**src/rtl/board_scanner.sv**
```systemverilog
// Board scanner: turns VGA scan position into board cell coordinates, reads the cell code
// and maps it to a palette colour. Optional writable palette: BOARD_SCANNER_PALETTE_WR_EN.
module board_scanner #(
    parameter int BLOCK_W  = 26,
    parameter int BLOCK_H  = 32,
    parameter int COLS     = 10,
    parameter int ROWS     = 20,
    parameter int ORIGIN_X = 190,
    parameter int ORIGIN_Y = 0
) (
    input  logic        clk,
    input  logic        rst_n,
    input  logic        frame_start,
    input  logic        line_start,
    input  logic        de,
    output logic [7:0]  ram_addr,
    input  logic [3:0]  ram_data,
    output logic [5:0]  block_x,
    output logic [5:0]  block_y,
    output logic [11:0] in_color,
    output logic        in_board,
    output logic        out_valid
`ifdef BOARD_SCANNER_PALETTE_WR_EN
    ,
    input  logic        pal_we,
    input  logic [3:0]  pal_addr,
    input  logic [11:0] pal_wdata
`endif
);

    localparam logic [9:0] OX       = 10'(ORIGIN_X);
    localparam logic [9:0] OY       = 10'(ORIGIN_Y);
    localparam logic [5:0] BX_LAST  = 6'(BLOCK_W - 1);
    localparam logic [5:0] BY_LAST  = 6'(BLOCK_H - 1);
    localparam logic [3:0] COL_LAST = 4'(COLS - 1);
    localparam logic [4:0] ROW_LAST = 5'(ROWS - 1);
    localparam logic [7:0] COLS8    = 8'(COLS);

    function automatic logic [11:0] palette_rom(input logic [3:0] code);
        case (code)
            4'd0:    palette_rom = 12'h000;
            4'd1:    palette_rom = 12'h0FF;
            4'd2:    palette_rom = 12'h00F;
            4'd3:    palette_rom = 12'hF80;
            4'd4:    palette_rom = 12'hFF0;
            4'd5:    palette_rom = 12'h0F0;
            4'd6:    palette_rom = 12'h80F;
            4'd7:    palette_rom = 12'hF00;
            4'd8:    palette_rom = 12'h888;
            default: palette_rom = 12'hFFF;
        endcase
    endfunction

    logic [9:0] px;
    logic [5:0] bx_cnt;
    logic [3:0] col;
    logic       h_in;
    logic [9:0] py;
    logic [5:0] by_cnt;
    logic [4:0] row;
    logic [7:0] row_base;
    logic       v_in;
    logic       first_line;

    logic       h_hit;
    logic       pix_h;
    logic [5:0] pix_bx;
    logic [3:0] pix_col;
    logic       pix_on;

    logic       s0_de;
    logic       s0_in;
    logic [5:0] s0_bx;
    logic [5:0] s0_by;
    logic [11:0] pal_rd;

    // Coordinates of the pixel presented this cycle; the board's first column starts at px==ORIGIN_X
    always_comb begin
        h_hit   = (px == OX);
        pix_h   = !line_start && (h_in || h_hit);
        pix_bx  = h_hit ? 6'd0 : bx_cnt;
        pix_col = h_hit ? 4'd0 : col;
        pix_on  = de && pix_h && v_in;
    end

    always_ff @(posedge clk or negedge rst_n) begin
        if (!rst_n) begin
            px     <= '0;
            bx_cnt <= '0;
            col    <= '0;
            h_in   <= 1'b0;
        end else if (line_start) begin
            px     <= '0;
            bx_cnt <= '0;
            col    <= '0;
            h_in   <= 1'b0;
        end else if (de) begin
            px <= px + 10'd1;
            if (pix_h) begin
                if (pix_bx == BX_LAST) begin
                    bx_cnt <= '0;
                    if (pix_col == COL_LAST) begin
                        col  <= pix_col;
                        h_in <= 1'b0;
                    end else begin
                        col  <= pix_col + 4'd1;
                        h_in <= 1'b1;
                    end
                end else begin
                    bx_cnt <= pix_bx + 6'd1;
                    col    <= pix_col;
                    h_in   <= 1'b1;
                end
            end
        end
    end

    // The first line_start of a frame only consumes first_line; later ones advance the line
    always_ff @(posedge clk or negedge rst_n) begin
        if (!rst_n) begin
            py         <= '0;
            by_cnt     <= '0;
            row        <= '0;
            row_base   <= '0;
            v_in       <= 1'b0;
            first_line <= 1'b1;
        end else if (frame_start) begin
            py         <= '0;
            by_cnt     <= '0;
            row        <= '0;
            row_base   <= '0;
            v_in       <= (ORIGIN_Y == 0);
            first_line <= !line_start;
        end else if (line_start) begin
            if (first_line) begin
                first_line <= 1'b0;
            end else begin
                py <= py + 10'd1;
                if (v_in) begin
                    if (by_cnt == BY_LAST) begin
                        by_cnt <= '0;
                        if (row == ROW_LAST) begin
                            v_in <= 1'b0;
                        end else begin
                            row      <= row + 5'd1;
                            row_base <= row_base + COLS8;
                        end
                    end else begin
                        by_cnt <= by_cnt + 6'd1;
                    end
                end else if (py + 10'd1 == OY) begin
                    v_in     <= 1'b1;
                    by_cnt   <= '0;
                    row      <= '0;
                    row_base <= '0;
                end
            end
        end
    end

    always_ff @(posedge clk or negedge rst_n) begin
        if (!rst_n) begin
            ram_addr <= '0;
            s0_de    <= 1'b0;
            s0_in    <= 1'b0;
            s0_bx    <= '0;
            s0_by    <= '0;
        end else begin
            s0_de <= de;
            s0_in <= pix_on;
            s0_bx <= pix_bx;
            s0_by <= by_cnt;
            if (pix_on) begin
                ram_addr <= row_base + {4'd0, pix_col};
            end
        end
    end

    // Outputs line up with ram_data, which the RAM returns in this same cycle
    always_ff @(posedge clk or negedge rst_n) begin
        if (!rst_n) begin
            out_valid <= 1'b0;
            in_board  <= 1'b0;
            block_x   <= '0;
            block_y   <= '0;
        end else begin
            out_valid <= s0_de;
            in_board  <= s0_in;
            block_x   <= s0_in ? s0_bx : 6'd0;
            block_y   <= s0_in ? s0_by : 6'd0;
        end
    end

`ifdef BOARD_SCANNER_PALETTE_WR_EN
    logic [11:0] pal_q [16];

    always_ff @(posedge clk or negedge rst_n) begin
        if (!rst_n) begin
            for (int i = 0; i < 16; i++) begin
                pal_q[i] <= palette_rom(4'(i));
            end
        end else if (pal_we) begin
            pal_q[pal_addr] <= pal_wdata;
        end
    end

    assign pal_rd = pal_q[ram_data];
`else
    assign pal_rd = palette_rom(ram_data);
`endif

    assign in_color = in_board ? pal_rd : 12'h000;

endmodule

```
**config.mk**
```make
export PLATFORM = asap7
export DESIGN_NAME = board_scanner
export DESIGN_NICKNAME = d
export VERILOG_FILES = /design/src/rtl/board_scanner.sv
export SDC_FILE = /design/constraint.sdc
export NUM_CORES = 1
export LEC_CHECK = 0
export BUFFER_PORTS_ARGS = -buffer_cell BUFx2_ASAP7_75t_R
export CAP_MARGIN = 15
export CELL_PAD_IN_SITES_DETAIL_PLACEMENT = 0
export CELL_PAD_IN_SITES_GLOBAL_PLACEMENT = 1
export CORE_MARGIN = 1
export CORE_UTILIZATION = 45
export CORNER = TC
export CTS_BUF_LIST = BUFx2_ASAP7_75t_R BUFx4_ASAP7_75t_R BUFx8_ASAP7_75t_R
export DETAILED_ROUTE_END_ITERATION = 16
export GPL_ROUTABILITY_DRIVEN = 0
export GPL_TIMING_DRIVEN = 0
export PLACE_DENSITY = 0.78
export RECOVER_POWER = 50
export SYNTH_ARGS = -nofsm -noshare
export SYNTH_HDL_FRONTEND = slang
export SYNTH_SLANG_ARGS = --single-unit
```
**constraint.sdc**
```tcl
# times in ps, capacitances in fF
create_clock -name clk -period 326 [get_ports clk]
set_clock_uncertainty 15 [all_clocks]
set_input_delay 0 -clock clk [delete_from_list [all_inputs] [get_ports clk]]
set_output_delay 0 -clock clk [all_outputs]
set_load 3 [all_outputs]
```
**asap7_excerpts/config.mk**
```make
# Some lines of asap7/config.mk
# The design's config.mk overrides what is set with ?=.
export DONT_USE_CELLS          = *x1p*_ASAP7* *xp*_ASAP7*
export DONT_USE_CELLS          += SDF* ICG*
export MIN_ROUTING_LAYER       ?= M2
export MIN_CLK_ROUTING_LAYER   ?= M4
export MAX_ROUTING_LAYER       ?= M7
```
**asap7_excerpts/tech.lef**
```lef
# Some lines of asap7/lef/asap7_tech_1x_201209.lef
LAYER M1
  TYPE ROUTING ;
  DIRECTION VERTICAL ;
  PITCH 0.036 ;
  WIDTH 0.018 ;
END M1
LAYER M2
  TYPE ROUTING ;
  DIRECTION HORIZONTAL ;
  WIDTH 0.018 ;
  PITCH 0.045 0.036 ;
END M2
LAYER M3
  TYPE ROUTING ;
  DIRECTION VERTICAL ;
  PITCH 0.036 ;
  WIDTH 0.018 ;
END M3
LAYER M4
  TYPE ROUTING ;
  DIRECTION HORIZONTAL ;
  PITCH 0.048 ;
  WIDTH 0.024 ;
END M4
LAYER M5
  TYPE ROUTING ;
  DIRECTION VERTICAL ;
  PITCH 0.048 ;
  WIDTH 0.024 ;
END M5
LAYER M6
  TYPE ROUTING ;
  DIRECTION HORIZONTAL ;
  PITCH 0.064 ;
  WIDTH 0.032 ;
END M6
LAYER M7
  TYPE ROUTING ;
  DIRECTION VERTICAL ;
  PITCH 0.064 ;
  WIDTH 0.032 ;
  TYPE ROUTING ;
  DIRECTION VERTICAL ;
END M7
# Some lines of asap7/lef/asap7sc7p5t_28_R_1x_220121a.lef
SITE asap7sc7p5t
  CLASS CORE ;
  SIZE 0.054 BY 0.270 ;
END asap7sc7p5t
```
**asap7_excerpts/setRC.tcl**
```tcl
# Some lines of asap7/setRC.tcl
# Resistance in kohm and capacitance in fF, per um of wire. Final timing uses extracted values instead.
set_layer_rc -layer M2 -resistance 4.62311E-02 -capacitance 1.84542E-01
set_layer_rc -layer M3 -resistance 3.63251E-02 -capacitance 1.53955E-01
set_layer_rc -layer M4 -resistance 2.03083E-02 -capacitance 1.89434E-01
set_layer_rc -layer M5 -resistance 1.93005E-02 -capacitance 1.71593E-01
set_layer_rc -layer M6 -resistance 1.18619E-02 -capacitance 1.76146E-01
set_layer_rc -layer M7 -resistance 1.25311E-02 -capacitance 1.47030E-01
set_wire_rc -signal -resistance 3.23151E-02 -capacitance 1.73323E-01
set_wire_rc -clock -resistance 5.13971E-02 -capacitance 1.44549E-01
```
**asap7_excerpts/cells.lib**
```liberty
/* Parts of the Liberty data used for synthesis and timing (excerpt, values as in the source). It
   holds, for a selection of cell families, the type with the most instances after synthesis. It
   also covers part of the worst setup path after layout. Delay tables are given for some arcs of
   that path, cut to the rows and columns near its slews and loads. Where several tables fit an
   arc's edges, the slowest sets its delay; tables that set no delay on this path are left out. All
   files have the units and conditions of the first. Everything else is left out. */
/* asap7/lib/NLDM/asap7sc7p5t_AO_RVT_TT_nldm_211120.lib.gz */
library (asap7sc7p5t_AO_RVT_TT_nldm_211120) {
  delay_model : table_lookup;
  capacitive_load_unit (1,ff);
  leakage_power_unit : "1pW";
  time_unit : "1ps";
  voltage_unit : "1V";
  input_threshold_pct_fall : 50;
  input_threshold_pct_rise : 50;
  nom_temperature : 25;
  nom_voltage : 0.7;
  output_threshold_pct_fall : 50;
  output_threshold_pct_rise : 50;
  slew_lower_threshold_pct_fall : 10;
  slew_lower_threshold_pct_rise : 10;
  slew_upper_threshold_pct_fall : 90;
  slew_upper_threshold_pct_rise : 90;
  operating_conditions (PVT_0P7V_25C) {
    process : 1;
    temperature : 25;
    voltage : 0.7;
  }
  lu_table_template (delay_template_7x7_x1) {
    variable_1 : input_net_transition;
    variable_2 : total_output_net_capacitance;
  }
  cell (AO21x2_ASAP7_75t_R) {
    area : 0.10206;
    pin (Y) {
      direction : output;
      function : "(A1 * A2) + (B)";
      timing () {
        related_pin : "A2";
        timing_sense : positive_unate;
        timing_type : combinational;
        cell_fall (delay_template_7x7_x1) {
          index_1 ("20, 40");
          index_2 ("2.88, 5.76, 11.52");
          values ( \
            "31.4617, 37.1796, 47.2686", \
            "37.398, 43.0959, 53.2107" \
          );
        }
      }
    }
    pin (A1) {
      direction : input;
      capacitance : 0.556339;
      rise_capacitance : 0.556339;
      fall_capacitance : 0.548766;
    }
    pin (A2) {
      direction : input;
      capacitance : 0.5718;
      rise_capacitance : 0.5718;
      fall_capacitance : 0.571398;
    }
    pin (B) {
      direction : input;
      capacitance : 0.572446;
      rise_capacitance : 0.565206;
      fall_capacitance : 0.572446;
    }
  }
}
/* asap7/lib/NLDM/asap7sc7p5t_INVBUF_RVT_TT_nldm_220122.lib.gz */
library (asap7sc7p5t_INVBUF_RVT_TT_nldm_211120) {
  lu_table_template (delay_template_7x7_x1) {
    variable_1 : input_net_transition;
    variable_2 : total_output_net_capacitance;
  }
  cell (BUFx6f_ASAP7_75t_R) {
    area : 0.1458;
    pin (Y) {
      direction : output;
      function : "A";
      timing () {
        related_pin : "A";
        timing_sense : positive_unate;
        timing_type : combinational;
        cell_fall (delay_template_7x7_x1) {
          index_1 ("10, 20, 40");
          index_2 ("2.88, 5.76");
          values ( \
            "17.6858, 19.9362", \
            "21.2604, 23.4789", \
            "27.2737, 29.6023" \
          );
        }
      }
    }
    pin (A) {
      direction : input;
      capacitance : 1.20287;
      rise_capacitance : 1.20169;
      fall_capacitance : 1.20287;
    }
  }
  cell (INVx1_ASAP7_75t_R) {
    area : 0.04374;
    leakage_power () {
      value : 51.1588;
    }
    pin (Y) {
      direction : output;
      function : "!A";
    }
    pin (A) {
      direction : input;
      capacitance : 0.619928;
      rise_capacitance : 0.619928;
      fall_capacitance : 0.619647;
    }
  }
}
/* asap7/lib/NLDM/asap7sc7p5t_SEQ_RVT_TT_nldm_220123.lib */
library (asap7sc7p5t_SEQ_RVT_TT_nldm_220123) {
  lu_table_template (delay_template_7x7) {
    variable_1 : input_net_transition;
    variable_2 : total_output_net_capacitance;
  }
  cell (DFFASRHQNx1_ASAP7_75t_R) {
    area : 0.37908;
    leakage_power () {
      value : 288.555;
    }
    pin (QN) {
      direction : output;
      function : "IQN";
      timing () {
        related_pin : "CLK";
        timing_sense : non_unate;
        timing_type : rising_edge;
        cell_fall (delay_template_7x7) {
          index_1 ("10, 20, 40");
          index_2 ("1.44, 2.88");
          values ( \
            "59.8579, 68.9454", \
            "63.2169, 72.3062", \
            "68.8819, 77.9739" \
          );
        }
      }
    }
    pin (CLK) {
      direction : input;
      capacitance : 0.462899;
      rise_capacitance : 0.462899;
      fall_capacitance : 0.461096;
    }
    pin (D) {
      direction : input;
      capacitance : 0.561679;
      rise_capacitance : 0.561679;
      fall_capacitance : 0.558755;
    }
    pin (RESETN) {
      direction : input;
      capacitance : 0.73979;
      rise_capacitance : 0.73979;
      fall_capacitance : 0.737324;
    }
    pin (SETN) {
      direction : input;
      capacitance : 1.07945;
      rise_capacitance : 1.07724;
      fall_capacitance : 1.07945;
    }
    ff (IQN,IQNN) {
      clear : "!SETN";
      clocked_on : "CLK";
      next_state : "!D";
      preset : "!RESETN";
    }
  }
}
/* asap7/lib/NLDM/asap7sc7p5t_SIMPLE_RVT_TT_nldm_211120.lib.gz */
library (asap7sc7p5t_SIMPLE_RVT_TT_nldm_211120) {
  lu_table_template (delay_template_7x7_x1) {
    variable_1 : input_net_transition;
    variable_2 : total_output_net_capacitance;
  }
  cell (AND2x2_ASAP7_75t_R) {
    area : 0.08748;
    pin (Y) {
      direction : output;
      function : "(A * B)";
      timing () {
        related_pin : "B";
        timing_sense : positive_unate;
        timing_type : combinational;
        cell_rise (delay_template_7x7_x1) {
          index_1 ("5, 10");
          index_2 ("1.44, 2.88");
          values ( \
            "19.3874, 22.9997", \
            "21.042, 24.6474" \
          );
        }
      }
    }
    pin (A) {
      direction : input;
      capacitance : 0.483326;
      rise_capacitance : 0.483326;
      fall_capacitance : 0.470103;
    }
    pin (B) {
      direction : input;
      capacitance : 0.526322;
      rise_capacitance : 0.526025;
      fall_capacitance : 0.526322;
    }
  }
  cell (NOR2x1_ASAP7_75t_R) {
    area : 0.08748;
    leakage_power () {
      value : 82.0628;
    }
    pin (Y) {
      direction : output;
      function : "(!A * !B)";
    }
    pin (A) {
      direction : input;
      capacitance : 1.00136;
      rise_capacitance : 0.963743;
      fall_capacitance : 1.00136;
    }
    pin (B) {
      direction : input;
      capacitance : 1.01718;
      rise_capacitance : 1.01718;
      fall_capacitance : 1.01471;
    }
  }
  cell (OR4x1_ASAP7_75t_R) {
    area : 0.10206;
    pin (Y) {
      direction : output;
      function : "(A) + (B) + (C) + (D)";
      timing () {
        related_pin : "D";
        timing_sense : positive_unate;
        timing_type : combinational;
        cell_fall (delay_template_7x7_x1) {
          index_1 ("5, 10");
          index_2 ("0.72, 1.44, 2.88");
          values ( \
            "36.674, 40.7448, 47.3437", \
            "37.6846, 41.7428, 48.3407" \
          );
        }
      }
    }
    pin (A) {
      direction : input;
      capacitance : 0.596175;
      rise_capacitance : 0.596175;
      fall_capacitance : 0.592498;
    }
    pin (B) {
      direction : input;
      capacitance : 0.551855;
      rise_capacitance : 0.541074;
      fall_capacitance : 0.551855;
    }
    pin (C) {
      direction : input;
      capacitance : 0.547777;
      rise_capacitance : 0.537029;
      fall_capacitance : 0.547777;
    }
    pin (D) {
      direction : input;
      capacitance : 0.567232;
      rise_capacitance : 0.554792;
      fall_capacitance : 0.567232;
    }
  }
  cell (XOR2x2_ASAP7_75t_R) {
    area : 0.16038;
    pin (Y) {
      direction : output;
      function : "(A * !B) + (!A * B)";
      timing () {
        related_pin : "A";
        timing_sense : negative_unate;
        timing_type : combinational;
        when : "B";
        cell_rise (delay_template_7x7_x1) {
          index_1 ("5, 10, 20");
          index_2 ("1.44, 2.88");
          values ( \
            "32.1664, 35.9781", \
            "33.7981, 37.603", \
            "37.0541, 40.8184" \
          );
        }
      }
    }
    pin (A) {
      direction : input;
      capacitance : 0.920837;
      rise_capacitance : 0.839147;
      fall_capacitance : 0.920837;
    }
    pin (B) {
      direction : input;
      capacitance : 0.972031;
      rise_capacitance : 0.972031;
      fall_capacitance : 0.964337;
    }
  }
}
```
After elaboration in Yosys (flattened, before gate mapping) --
Memory sizes are Yosys's and may differ from the RTL's. Cells that the tools add are included.
Storage, ports and cells: memory bits (read-only) 192, memories kept 1, bits in registers 88, bits in writable memories 0, bits of input ports 9, bits in latches 0, word-level logic and storage cells 103, output and inout bits 34
Memories:
- (no name shown) | depth 16, bits a word 12, read ports 1, clocked after Yosys merged registers in 0, wr ports 0, RTL line 40 | case (code)
Cells by class: equality and inequality tests 8, mux-type cells 53, bitwise operators 0, $add $sub $neg 8, divide/modulo/power cells 0, magnitude comparators 0, multiply operators 0, shifts and indexed selects 0, reduce and logical (&&, ||, !) cells 14
Operators with widths (number):
- 6-bit 2-to-1 mux | 13
- 8-bit 2-to-1 mux | 7
- 10-bit 2-to-1 mux | 5
- 5-bit 2-to-1 mux | 7
- 4-bit 2-to-1 mux | 6
- 10-bit by 1-bit adder with 10-bit output (second input constant) | 2
- 1-bit 2-to-1 mux | 14
- 6-bit by 1-bit adder with 6-bit output (second input constant) | 2
- 6-bit by 5-bit equality test with 1-bit output (second input constant) | 2
- 12-bit 2-to-1 mux | 1
- 10-bit by 8-bit equality test with 1-bit output (second input constant) | 1
- 10-bit zero test | 1
- 8-bit by 4-bit adder with 8-bit output | 1
- 8-bit by 4-bit adder with 8-bit output (second input constant) | 1
- 2-bit nonzero test | 3
- 5-bit by 1-bit adder with 5-bit output (second input constant) | 1
- 5-bit equality test (second input constant) | 1
- 5-bit AND reduction | 1
- 4-bit by 1-bit adder with 4-bit output (second input constant) | 1
- 4-bit equality test (second input constant) | 1
- 2-bit AND reduction | 2
- 1-bit logical AND | 3
- 3-bit by 2-bit inequality test with 1-bit output (second input constant) | 1
- 3-bit inequality test (second input constant) | 1
- other kinds (5) | 5

Depth between registers and ports, before layout --
word-level depth 8, depth in mapped cells 8, gate-level depth less buffers 7

Worst setup path after synthesis --
OpenSTA, ideal clock, no wires.
path kind reg-to-reg, from register py[0], to register row[4], arrival time 305.2 ps, setup slack -14.4 ps, required time 290.7 ps, cell stages (with the launch flop) 7, buffers on the path 0, setup time 20.3 ps, clock period less this slack 340.4 ps, cell sequence DFFASRHQNx1 -> OR4x1 -> OR5x1 -> AO21x2 -> OR5x1 -> OAI21x1 -> AND3x2
On the way: word-level cells in the longest chain between the ends 4
Ends and longest elaborated chain:
- from (decl) | RTL line 58 | logic [9:0] py;
- from (signal assigned) | RTL line 138 | py <= py + 10'd1;
- 10-bit by 1-bit adder with 10-bit output | RTL line 151 | end else if (py + 10'd1 == OY) begin
- 10-bit zero test | RTL line 151
- 3-bit nonzero test (no line)
- 5-bit AND reduction (no line)
- to (signal assigned) | RTL line 145 | row <= row + 5'd1;
- to (decl) | RTL line 60 | logic [4:0] row;
No other way between the ends. A chain may end at the register's enable or synchronous reset.

Worst setup path in the final report --
from register py[2], to register row_base[7]
On the way: word-level cells in the longest chain between the ends 4
Ends and longest elaborated chain:
- 10-bit by 1-bit adder with 10-bit output | RTL line 151
- 10-bit zero test | RTL line 151
- 3-bit nonzero test (no line)
- 5-bit AND reduction (no line)
- to (signal assigned) | RTL line 146 | row_base <= row_base + COLS8;
- to (decl) | RTL line 61 | logic [7:0] row_base;
No other way between the ends.

The excerpt's cells in the synthesized netlist --
Cells by type:
- DFFASRHQNx1 | number 87, area 32.980 µm²
- INVx1 | number 53, area 2.318 µm²
- NOR2x1 | number 33, area 2.887 µm²
- OR4x1 | number 14, area 1.429 µm²
- AND2x2 | number 14, area 1.225 µm²
- XOR2x2 | number 6, area 0.962 µm²
- BUFx6f | number 1, area 0.146 µm²
- AO21x2 | number 1, area 0.102 µm²
- types not in the excerpt (26) | number 219, area 22.089 µm²
- all cells | number 428, area 64.137 µm²

Slew, load and delay along the final worst setup path --
Loads are pin plus wire capacitance. Wire resistance can move a delay away from a plain table lookup.
Start of the path: path kind reg-to-reg, launch clock arrival 63.9 ps
Arcs:
- DFFASRHQNx1 | timing arc CLK -> QN, transitions rise -> fall, input wire delay 0.0 ps, input slew 25.1 ps, fanout 3, load capacitance 2.13 fF, cell delay 68.9 ps
- OR4x1 | timing arc A -> Y, transitions fall -> fall, input wire delay 0.3 ps, input slew 33.6 ps, fanout 2, load capacitance 1.11 fF, cell delay 40.9 ps
- OR5x1 | timing arc D -> Y, transitions fall -> fall, input wire delay 0.1 ps, input slew 16.9 ps, fanout 2, load capacitance 1.75 fF, cell delay 53.2 ps
- AO21x2 | timing arc A2 -> Y, transitions fall -> fall, input wire delay 0.2 ps, input slew 24.3 ps, fanout 3, load capacitance 3.27 fF, cell delay 33.4 ps
- BUFx6f | timing arc A -> Y, transitions fall -> fall, input wire delay 0.4 ps, input slew 18.1 ps, fanout 3, load capacitance 2.11 fF, cell delay 20.0 ps
- OR4x1 | timing arc D -> Y, transitions fall -> fall, input wire delay 0.3 ps, input slew 7.1 ps, fanout 1, load capacitance 1.05 fF, cell delay 38.9 ps
- XOR2x2 | timing arc A -> Y, transitions fall -> rise, input wire delay 0.1 ps, input slew 16.7 ps, fanout 1, load capacitance 0.57 fF, cell delay 33.7 ps
- AND2x2 | timing arc B -> Y, transitions rise -> rise, input wire delay 0.0 ps, input slew 9.4 ps, fanout 1, load capacitance 0.60 fF, cell delay 18.7 ps
End of the path: arrival time 373.0 ps, required time 359.3 ps, setup slack -13.8 ps

==> out/qor.yml <==
status:
  status: "finished, violations left"
  violations: "hold timing, setup timing"
drt:
  drtAntennaViolNets: 0
  vias_per_cell: 6.26
  routed_wl_um: 1080
  wl_per_cell_um: 1.54
  dr.pass1.iters: 3
  route.detailed.drc: 0
  highest_layer: "M5"
  wl_m2_um: 430
  m4WireLength_um: 78
  num_vias: 4385
  wl_m3_um: 543
  drt-initial-drc-count: 65
worst_setup_path:
  path_delay_family: "simple AND/OR/NAND/NOR gates"
  critPathRequiredTime_ps: 359
  cp_cell_sequence: "OR4x1 > OR5x1 > AO21x2 > BUFx6f > OR4x1 > XOR2x2 > AND2x2"
  cpMostUsedCell: "OR4x1"
  cp.arrival_ps: 373
  critPathMaxStageDelay_ps: 69
  timing.critical_path.buf_inv: 1
  startpoint_type: "flop"
  critPathKind: "reg2reg"
  cpMaxStageDelayCell: "DFFASRHQNx1"
  path_max_fanout: 3
  cp-end-kind: "flop"
cells_and_area:
  fin_area_um2: 78.9
  fillerInstances: 752
  seq_area_um2: 33.0
  nets: 619
  final_core_util: 0.572
  drive_gt1_frac: 0.335
  diodes: 0
  area_growth_pct: 23.1
  final_cell_mix: "DFFASRHQNx1, TIEHIx1, BUFx2, INVx1, NOR2x1"
  multi_input_area_um2: 27.0
sta:
  max_freq_ghz: 2.94
  worst_slack_ps: -13.8
  setup_violations: 6
  drv_slew: 0
  slew_headroom: 0.405
  grt_setup_unrepaired: "true"
  period_share: 1.04
  hold_viol: 4
  finalCriticalPeriod_ps: 340
  worstMarginPinSlew_ps: 190
  fin_hold_ws_ps: -1.49
synth:
  async_flop_share: 1.00
  synth_xor_area_frac: 0.0425
  synth_compound_gate_area_share: 0.135
  syn_area_per_cell_um2: 0.150
  syn_inst: 428
  seq_area_frac_synth: 0.514
  synthAdderAreaFrac: 0.00409
  ys.flop_type: "DFFASRHQNx1"
  ys_types: 34
  yosys_warnings: 1
  synth-simple-area-share: 0.239
  synth_comb_area_leader: "simple AND/OR/NAND/NOR gates"
  ys_seq_elements: 87
  syn-cell-area_um2: 64.1
floorplanning:
  die_area_um2: 194
  core-area_um2: 138
  placementRows: 43
  die_w_um: 13.9
  die_h_um: 13.9
  boundaryPins: 43
  start_util: 0.465
grt:
  grt_pass1_vias: 4109
  grt_pass1_wl_um: 1830
  track_usage: 0.0714
  grt_max_degree: 43
  grt_overflow: 0
pwr:
  irDropWorstVdd_v: 0.00232
  power_density_nw_per_um2: 6930
  leakage_nw: 57.2
place:
  hpwl_um: 772
  portBuffers: 39
  post-place-ws_ps: -33.9
  place_area_um2: 74.0
clock_network:
  cts_root_buf: "BUFx4"
  clkSlewWorstSetupHoldPaths_ps: 27
  cts_made_buffers: 9
  cts_tree: "done"
  clk_latency_ps: 65
  cts.path.max_buffers: 2
  cts_num_sinks: 87
  htreeDepth: 3
hold_path:
  hold_path_class: "in2async"
job:
  maxCapViolCount: 0
worst register-to-register path, stage by stage, from the launching register on:
cell and delay (ps):
DFFASRHQNx1 69, OR4x1 41, OR5x1 53, AO21x2 34
BUFx6f 20, OR4x1 39, XOR2x2 34, AND2x2 19
synthesized netlist by cell type (15+ instances only):
cell type | n | area, µm²
AND3x1 | 20 | 1.75
AO21x1 | 19 | 1.66
BUFx2 | 20 | 1.46
DFFASRHQNx1 | 87 | 33.0
INVx1 | 53 | 2.32
NAND2x1 | 25 | 2.19
NOR2x1 | 33 | 2.89
OA21x2 | 21 | 2.14
OAI21x1 | 15 | 1.75
OR2x2 | 15 | 1.31
OR3x1 | 21 | 1.84
sequential cells by signal (all words and copies together), names as in the netlist:
register	cells
block_x	6
block_y	6
bx_cnt	6
by_cnt	6
col	4
first_line	1
h_in	1
in_board	1
out_valid	1
px	10
py	10
ram_addr	8
row	5
row_base	7
s0_bx	6
s0_by	6
s0_de	1
s0_in	1
v_in	1
per-layer routing:
metal,up-vias,GRT usage
M5,0,0.0259
M3,187,0.147
M1,1704,-
M7,-,0
M2,2464,0.158
M4,30,0.0191
M6,0,0
layout make-up:
class | instances | share of cell area
sequential | 87 | 0.418
multi-input combinational | 263 | 0.342
timing repair buffer | 85 | 0.0866
tie | 87 | 0.0482
tap | 86 | 0.0318
inverter | 55 | 0.0312
buffer | 22 | 0.0227
clock buffer | 11 | 0.0148
clock inverter | 5 | 0.00499
logic make-up after synthesis:
family	after synthesis
AO/OA/AOI/OAI	80
XOR/XNOR	17
adder cells (fa/ha/maj)	2
buffers and inverters	77
flip-flops	87
other	1
AND/OR/NAND/NOR	164
repair_timing:
action                                 4_1_cts  5_1_grt
hold buffers                                20        0
endpoints found under the hold margin      131        0
pin swaps                                   13        5
setup buffers                               15        9
setup endpoints to repair                   21       16
gates resized for setup                      6        1
where the power goes:
group / switching [W] / leakage (nW) / internal, W
Clock: 0.000109 / 1.82 / 0.0000697
Sequential: 0.0000209 / 12.8 / 0.000220
Combinational: 0.0000651 / 42.5 / 0.0000623
stage by stage:
stage	total power, W	TNS [ps]	cells
finish	0.000547	-53.0	701
global route	0.000567	-98.4	701
CTS	0.000549	-80.1	692
detailed placement	0.000360	-244	641
global placement	0.000356	-218	639
floorplan	0.000335	-42.4	514
final timing paths:
check / from / slack [ps] / end / cells past startpoint
setup / recovery: py[2] / -14 / row_base[7] / 7
hold / removal: rst_n / -1 / block_y[2] / 6
setup reg to reg: py[2] / -14 / row_base[7] / 7
hold reg to reg: s0_bx[0] / 31 / block_x[0] / 1
max in group asynchronous: rst_n / 151 / first_line / 7
min in group clk: line_start / 6 / px[3] / 6
Note: power is estimated with default switching activity, not from simulation.
